File: config.mk
export PLATFORM = ihp-sg13g2
export DESIGN_NAME = sr_pq_rd
export DESIGN_NICKNAME = d
export VERILOG_FILES = /design/src/rtl/pq_pkg.sv /design/src/rtl/sr_pq_cell.sv /design/src/rtl/sr_pq_rd.sv
export SDC_FILE = /design/constraint.sdc
export NUM_CORES = 1
export LEC_CHECK = 0
export BUFFER_PORTS_ARGS = -buffer_cell sg13g2_buf_2
export CORE_AREA = 18 18 192 195
export DETAILED_ROUTE_END_ITERATION = 10
export DIE_AREA = 0 0 210 213
export GPL_TIMING_DRIVEN = 0
export PLACE_DENSITY_LB_ADDON = 0.12
export SYNTH_ARGS = -nofsm -noshare
export SYNTH_HDL_FRONTEND = slang
export SYNTH_SLANG_ARGS = --single-unit
File: constraint.sdc
create_clock -name clk -period 2.5 [get_ports clk]
set_input_delay 0 -clock clk [delete_from_list [all_inputs] [get_ports clk]]
set_output_delay 0 -clock clk [all_outputs]
set_load 0.005 [all_outputs]
File: src/rtl/pq_pkg.sv
// Shared types for the hardware priority queues: key/value widths, the
// {key,val} entry layout, the {valid,entry} cell layout and the per-cycle command.
package pq_pkg;

  localparam int KEY_WIDTH = 8;
  localparam int VAL_WIDTH = 8;

  typedef struct packed {
    logic [KEY_WIDTH-1:0] key;
    logic [VAL_WIDTH-1:0] val;
  } kv_t;

  typedef struct packed {
    logic valid;
    kv_t  kv;
  } cell_t;

  typedef enum logic [1:0] {
    CMD_HOLD    = 2'd0,
    CMD_ENQ     = 2'd1,
    CMD_DEQ     = 2'd2,
    CMD_REPLACE = 2'd3
  } cmd_t;

endpackage

File: src/rtl/sr_pq_cell.sv
// One storage cell of the shift-register priority queue. It holds {valid,key,val}
// and picks its next value from: itself, kvi, the upper neighbour or the lower neighbour.
module sr_pq_cell
  import pq_pkg::*;
#(
  parameter int KW      = 8,
  parameter int VW      = 8,
  parameter bit IS_HEAD = 1'b0
) (
  input  logic             clk_i,
  input  logic             rst_ni,
  input  cmd_t             cmd_i,
  input  logic             le_up_i,
  input  logic             le_self_i,
  input  logic             le_dn_i,
  input  logic [KW+VW:0]   up_i,
  input  logic [KW+VW:0]   dn_i,
  input  logic [KW+VW-1:0] kvi_i,
  output logic [KW+VW:0]   cell_o
);

  logic [KW+VW:0] cell_q, cell_d;

  // le bits are a prefix of ones, so each cell finds the insert point from its
  // own bit and one neighbour; on REPLACE the view is the already-shifted-up queue.
  always_comb begin
    cell_d = cell_q;
    unique case (cmd_i)
      CMD_ENQ: begin
        if (!le_self_i) begin
          if (IS_HEAD || le_up_i) cell_d = {1'b1, kvi_i};
          else                    cell_d = up_i;
        end
      end
      CMD_DEQ: cell_d = dn_i;
      CMD_REPLACE: begin
        if (le_dn_i)                    cell_d = dn_i;
        else if (IS_HEAD || le_self_i)  cell_d = {1'b1, kvi_i};
      end
      default: ;
    endcase
  end

  always_ff @(posedge clk_i) begin
    if (!rst_ni) cell_q <= '0;
    else         cell_q <= cell_d;
  end

  assign cell_o = cell_q;

endmodule

File: src/rtl/sr_pq_rd.sv
// Shift-register priority queue, responder side of pq_rd_if (lowest key at head).
// Build option PQ_FULL_EVICT_EN: ENQ on a full queue evicts the tail if the new key is smaller.
module sr_pq_rd
  import pq_pkg::*;
#(
  parameter int PQ_DEPTH  = 8,
  parameter int KEY_WIDTH = pq_pkg::KEY_WIDTH,
  parameter int VAL_WIDTH = pq_pkg::VAL_WIDTH
) (
  input  logic                           clk,
  input  logic                           rst,
  input  logic                           enq,
  input  logic                           deq,
  input  logic                           replace,
  input  logic [KEY_WIDTH+VAL_WIDTH-1:0] kvi,
  output logic [KEY_WIDTH+VAL_WIDTH-1:0] kvo,
  output logic                           ovalid,
  output logic                           empty,
  output logic                           full,
  output logic                           drop
);

  localparam int CW = KEY_WIDTH + VAL_WIDTH + 1;

  logic [CW-1:0]        cells_q [PQ_DEPTH];
  logic [CW-1:0]        up_w    [PQ_DEPTH];
  logic [CW-1:0]        dn_w    [PQ_DEPTH];
  logic [PQ_DEPTH-1:0]  le;
  logic [PQ_DEPTH-1:0]  le_up_w;
  logic [PQ_DEPTH-1:0]  le_dn_w;
  logic [KEY_WIDTH-1:0] kvi_key;
  cmd_t                 cmd;
  logic                 drop_d, drop_q;

  assign kvi_key = kvi[KEY_WIDTH+VAL_WIDTH-1:VAL_WIDTH];

  always_comb begin
    le = '0;
    for (int i = 0; i < PQ_DEPTH; i++) begin
      le[i] = cells_q[i][CW-1] &&
              (cells_q[i][KEY_WIDTH+VAL_WIDTH-1:VAL_WIDTH] <= kvi_key);
    end
  end

  always_comb begin
    cmd    = CMD_HOLD;
    drop_d = 1'b0;
    if (replace || (enq && deq)) begin
      cmd = CMD_REPLACE;
    end else if (enq) begin
      if (!full) begin
        cmd = CMD_ENQ;
      end else begin
        drop_d = 1'b1;
`ifdef PQ_FULL_EVICT_EN
        // Tail key strictly greater than the new key: shifting pushes the tail out.
        if (!le[PQ_DEPTH-1]) cmd = CMD_ENQ;
`endif
      end
    end else if (deq) begin
      cmd = CMD_DEQ;
    end
  end

  for (genvar g = 0; g < PQ_DEPTH; g++) begin : g_cell
    if (g == 0) begin : g_head
      assign up_w[g]    = '0;
      assign le_up_w[g] = 1'b0;
    end else begin : g_mid
      assign up_w[g]    = cells_q[g-1];
      assign le_up_w[g] = le[g-1];
    end
    if (g == PQ_DEPTH-1) begin : g_tail
      assign dn_w[g]    = '0;
      assign le_dn_w[g] = 1'b0;
    end else begin : g_body
      assign dn_w[g]    = cells_q[g+1];
      assign le_dn_w[g] = le[g+1];
    end

    sr_pq_cell #(
      .KW      (KEY_WIDTH),
      .VW      (VAL_WIDTH),
      .IS_HEAD (g == 0)
    ) u_cell (
      .clk_i     (clk),
      .rst_ni    (rst),
      .cmd_i     (cmd),
      .le_up_i   (le_up_w[g]),
      .le_self_i (le[g]),
      .le_dn_i   (le_dn_w[g]),
      .up_i      (up_w[g]),
      .dn_i      (dn_w[g]),
      .kvi_i     (kvi),
      .cell_o    (cells_q[g])
    );
  end

  always_ff @(posedge clk) begin
    if (!rst) drop_q <= 1'b0;
    else      drop_q <= drop_d;
  end

  // Invalid cells are kept all-zero, so the head register is already 0 when empty.
  assign kvo    = cells_q[0][CW-2:0];
  assign ovalid = cells_q[0][CW-1];
  assign empty  = ~cells_q[0][CW-1];
  assign full   = cells_q[PQ_DEPTH-1][CW-1];
  assign drop   = drop_q;

endmodule

==> results of run 1 <==
flip-flops by register name, indices dropped and copies added, names as in the netlist:
signal                cells
drop                      1
g_cell.u_cell.cell_o    136
what timing repair did:
item / 4_1_cts / 5_1_grt
gates resized for setup: 0 / 4
hold endpoints to repair: 6 / 0
endpoints found under the setup margin: 0 / 24
setup buffers: 0 / 6
hold buffers: 5 / 0
synth_stat cells (43+ instances only):
| master | instances |
|---|---|
| a21o_1 | 43 |
| a21oi_1 | 103 |
| a221oi_1 | 140 |
| buf_1 | 116 |
| dfrbpq_1 | 137 |
| mux2_1 | 132 |
| nand2_1 | 96 |
| nand2b_1 | 47 |
| nand3_1 | 68 |
| nor2_1 | 81 |
| nor2b_1 | 53 |
| o21ai_1 | 191 |
metrics by stage:
stage          cells  hold WS (ps)  power (W)  worst slack [ps]  TNS [ps]
2_1_floorplan   1584         155.1   0.004542             899.7         0
3_3_place_gp    1608         224.9   0.004878             624.8         0
3_5_place_dp    1734         222.9   0.005018            -263.7     -3781
4_1_cts         1797         4.934   0.007767             74.68         0
5_1_grt         1803         20.26   0.008069             14.19         0
6_report        1803         28.87   0.007861             102.7         0
report_power, final:
group | switching, W | internal (W)
clock | 0.000858 | 0.00191
combinational | 0.000990 | 0.000750
sequential | 0.000118 | 0.00324
layout make-up:
cell class,count,area [µm²]
multi-input combinational,1072,11700
sequential,137,6711
fill,1253,5870
buffer,194,1860
clock buffer,49,1504
timing repair buffer,161,1265
tie,137,994.3
inverter,44,257.6
clock inverter,9,48.99
worst max path at each step:
stage	to	slack, ps	cells after the start
floorplan	g_cell[6].u_cell.cell_o[11]$_SDFFE_PN0P_	900	13
global placement	g_cell[2].u_cell.cell_o[5]$_SDFFE_PN0P_	620	12
detailed placement	g_cell[2].u_cell.cell_o[5]$_SDFFE_PN0P_	-260	15
CTS	g_cell[2].u_cell.cell_o[5]$_SDFFE_PN0P_	70	13
global route	g_cell[2].u_cell.cell_o[5]$_SDFFE_PN0P_	10	13
finish	g_cell[2].u_cell.cell_o[5]$_SDFFE_PN0P_	100	13
critical path, cell delays in order (launching register included):
cell	delay, ps
dfrbpq_1	160
buf_1	120
nand2b_1	70
a221oi_1	80
or4_1	270
a221oi_1	170
buf_4	150
buf_1	200
buf_8	140
buf_2	140
nand2_2	180
buf_1	160
buf_1	190
a221oi_1	190
routing by layer:
metal	up-vias	routed length (µm)
Metal1	5918	-
Metal2	5894	24750
Metal3	1178	26360
Metal4	113	8760
Metal5	-	1035
cell families (layout without fill, tap and decap cells):
kind of cell	Yosys count	in the layout	share of synthesized area
AO/OA/AOI/OAI	501	501	0.2684
XOR/XNOR	7	7	0.004947
buffers and inverters	238	457	0.1031
flip-flops	137	137	0.3268
multiplexers	132	132	0.1166
other	1	137	0.0003534
AND/OR/NAND/NOR	432	432	0.1798
==> reports/qor.txt, run 1 <==
DP Area: 22,660 µm²
Worst EP arrival: 2620 ps
layout cell share with drive strength beyond 1: 0.09151
Metal2 Use GR: 0.4153
CTS tree: done
top post-synthesis cells by area: dfrbpq_1 33%, mux2_1 12%, a221oi_1 9.9%
final hold vios: 0
worst min-delay path class: in -> reg
gr ovfl total: 0
worst-path fanout max: 8
fmax: 417.1 MHz
#FFs+latches synth: 137
CTS max path bufs: 3
total CTS buffers: 49
Chip Height: 213 µm
Cell variety after synth: 35
post-detailed-route count of antenna-violating nets: 0
Hold Startpoint: kvi[1]
Critical Path RT: 2720 ps
Mapped Cells: 1,448
unrepaired setup endpoints after global routing: no
gr usage total: 0.1772
largest net degree at the start of global routing: 17
Max-slew headroom: 0.8074
final period utilization: 0.9589
Ports: 41
port bufs: 24
worst skew pair latency: 380 ps
Worst R2R End: g_cell[2].u_cell.cell_o[5]$_SDFFE_PN0P_
Yosys Warn Count: 1
Core Rows: 46
Iter 0 DRT Violations: 1,447
TAP cells: 0
Max-Cap Viols: 0
Worst Tran Pin Value: 482.9 ps
power per cell area: 322.9 nW/µm²
Core Region: 30,210 µm²
Metal3 Use GR: 0.2820
Clock Tree Root: buf_8
final setup violation count: 0
Core Util, Final: 0.8057
gr busiest metal: Metal2
die width: 210 µm
DP HPWL: 48.22 mm
DRT Pass-1 Iters: 5
area leader, netlist: dfrbpq_1
CTS H-tree depth: 5
maximum VDD drop: 0.004008 V
area grow syn2layout: 18.52%
Worst R2R Path Depth: 13
vias in the first global route: 12,330
Clock Sinks: 137
crit path launch type: flop
clock-pin slew on the worst setup and hold paths: 30 ps
Final Critical Period: 2397 ps
leak pwr: 535.7 nW
critical path class: reg -> reg
first-pass GRT wire length: 89.89 mm
share of the synthesized area in the top cell type: 0.3268
Final Wtd Congestion: 0.5247
WL final: 60.91 mm
reg2reg setup slack: 100 ps
Post-Layout Inst Area: 24,340 µm²
Final #Nets: 1,817
Via density: 7.267
Syn Std Cell Area: 20,540 µm²
syn avg cell area: 14.18 µm²
Metal4 Track Usage GR: 0.02553
status: finished, violations left
sequential fraction of the synthesis area: 0.3268
R2R Path Start: g_cell[2].u_cell.cell_o[11]$_SDFFE_PN0P_
failing checks: max-fanout violations
Slew Limit Fails: 0
# DRC: 0
Min-Delay Endpoint: g_cell[6].u_cell.cell_o[1]$_SDFFE_PN0P_
pins over their fanout limit: 1
Critical Path Source: g_cell[2].u_cell.cell_o[11]$_SDFFE_PN0P_
n_diodes: 0
wire per inst: 33.78 µm
commonest non-fill, non-tap cell in the layout: buf_1
starting density of the core: 0.6798
vias after detailed routing: 13,100
predominant post-synthesis flop cell: dfrbpq_1
Final Skew: 7.545 ps
worst hold path cell count: 4
initial antenna violation count: 0
die footprint: 44,730 µm²
Worst Setup End Kind: flop
commonest non-fill, non-tap cells in the layout: 244 x buf_1, 191 x o21ai_1, 140 x a221oi_1
Power figures use the tool's default switching activity.
==> run 2: changes to the inputs <==
- CORE_AREA: 18 18 192 195 -> 18 18 150 251
- DIE_AREA: 0 0 210 213 -> 0 0 168 269
==> run 2 against run 1 <==
  * The run still ends with max-fanout violations unresolved
  * Critical path type is now in -> reg
  * Design area barely moved
  * Clock-buffer cell count unchanged
  * Critical path depth is 2 higher
  * Combinational power about the same
  * Total power grew 0.58%
  * Clock power hardly changed
  * Worst setup slack lost 18 ps
==> reports/qor.txt, run 2 (synthesis results as in run 1) <==
status: finished, violations left
failing checks: max-fanout violations
commonest non-fill, non-tap cell in the layout: buf_1
total CTS buffers: 49
CTS max path bufs: 3
Final Wtd Congestion: 0.5866
WL final: 64.01 mm
final period utilization: 0.9660
Chip Height: 269 µm
DP HPWL: 51.77 mm
Worst Setup End Kind: flop
worst hold path cell count: 4
Worst path depth: 15
area grow syn2layout: 18.50%
TNS Setup: 0 ps
die width: 168 µm
critical path class: in -> reg
Worst EP arrival: 2660 ps
die footprint: 45,190 µm²
vias after detailed routing: 13,390
post-detailed-route count of antenna-violating nets: 0
Post-Layout Inst Area: 24,340 µm²
Critical Path RT: 2740 ps
crit-path cells: dlygate4sd3_1, buf_1, or2_1, buf_2, buf_1, a21oi_1, buf_1, buf_2, buf_2, buf_1, buf_1, buf_1, buf_1, a221oi_1, a21oi_1
max reg flops: 136
Clock Sinks: 137
worst path bufs/invs: 11
final setup violation count: 0
CTS tree: done
most frequent CP cell: buf_1
port bufs: 24
Post-Place Setup Slack: -525.3 ps
Worst path slowest cell: dlygate4sd3_1
crit path launch type: input port
Final Skew: 15.67 ps
leak pwr: 537.2 nW
Cell Count, Final, Fillers Out: 1,800
power per cell area: 324.9 nW/µm²
worst min-delay path class: in -> reg
Worst Tran Pin Value: 405.8 ps
CTS H-tree depth: 5
Core Util, Final: 0.8026
Core Rows: 61
n_diodes: 0
pins over their fanout limit: 1
Final #Nets: 1,814
first-pass GRT wire length: 92.85 mm
Placed Cells: 1,734
Clock Tree Root: buf_8
Worst R2R Path Depth: 13
layout cell share with drive strength beyond 1: 0.09444
Slew Limit Fails: 0
crit-path max cell delay: 360 ps
DP Area: 22,660 µm²
maximum VDD drop: 0.01942 V
Via density: 7.440
unrepaired setup endpoints after global routing: no
commonest non-fill, non-tap cells in the layout: 237 x buf_1, 191 x o21ai_1, 140 x a221oi_1
worst-path fanout max: 8
Ports: 41
Max-slew headroom: 0.8381
worst skew pair latency: 380 ps
Max-Cap Viols: 0
final worst slack: 84.92 ps
gr ovfl total: 0
delay-heaviest family, CP: buffers and inverters
TAP cells: 0
largest net degree at the start of global routing: 17
Iter 0 DRT Violations: 1,618
gr usage total: 0.1894
Core Region: 30,330 µm²
fmax: 414.1 MHz
initial antenna violation count: 0
vias in the first global route: 12,090
final hold vios: 0
Final Critical Period: 2415 ps
# DRC: 0
DRT Pass-1 Iters: 5
starting density of the core: 0.6773
wire per inst: 35.56 µm
clock-pin slew on the worst setup and hold paths: 20 ps
run 2: cell type report:
| type | instances | area, µm² |
|---|---|---|
| plain buffers | 194 | 1860 |
| clock buffers | 49 | 1504 |
| inverters | 44 | 257.6 |
| clock inverters | 9 | 48.99 |
| tie cells | 137 | 994.3 |
| fillers | 1277 | 5988 |
| multi-input cells | 1072 | 11700 |
| repair buffers | 158 | 1259 |
| flip-flops and latches | 137 | 6711 |
run 2: worst register-to-register path, delay by kind of cell (launching register included):
family                    cells  stage delay [ps]
AOI/OAI and AO/OA             4              510
xor gates and xnor gates      1              130
and+or+nand+nor               1              180
muxes                         1              230
buffers and inverters         6             1030
DFF                           1              170
run 2: what timing repair did:
item	CTS	global route
resized for setup	4	6
setup buffers	0	4
hold endpoints to repair	4	0
hold buffers	4	0
endpoints found under the setup margin	19	28
gates cloned	0	0
pin swaps	0	0
run 2: report_power, final:
group	switching (W)	internal, W
Clock	0.000890	0.00191
Sequential	0.000119	0.00324
Combinational	0.00100	0.000752
run 2: worst paths after layout:
path	from	endpoint	slack, ps
setup / recovery	deq	g_cell[4].u_cell.cell_o[5]$_SDFFE_PN0P_	80
hold / removal	kvi[3]	g_cell[6].u_cell.cell_o[3]$_SDFFE_PN0P_	30
setup reg to reg	g_cell[5].u_cell.cell_o[10]$_SDFFE_PN0P_	g_cell[5].u_cell.cell_o[14]$_SDFFE_PN0P_	110
hold reg to reg	g_cell[7].u_cell.cell_o[16]$_SDFFE_PN0P_	drop$_SDFF_PP0_	350
run 2: stage by stage:
stage | total power, W | hold WS [ps]
4_1_cts | 0.007811 | 0.7785
5_1_grt | 0.008111 | 35.05
2_1_floorplan | 0.004542 | 155.1
3_3_place_gp | 0.004880 | 221.8
3_5_place_dp | 0.005038 | 222.9
6_report | 0.007906 | 32.50
run 2: per-layer routing:
metal   up-vias  GRT usage  routed length [µm]
Metal5        -          0                 315
Metal4       66     0.1048               15720
Metal2     5941     0.4802               26960
Metal1     5910          -                   -
Metal3     1475     0.2178               21020
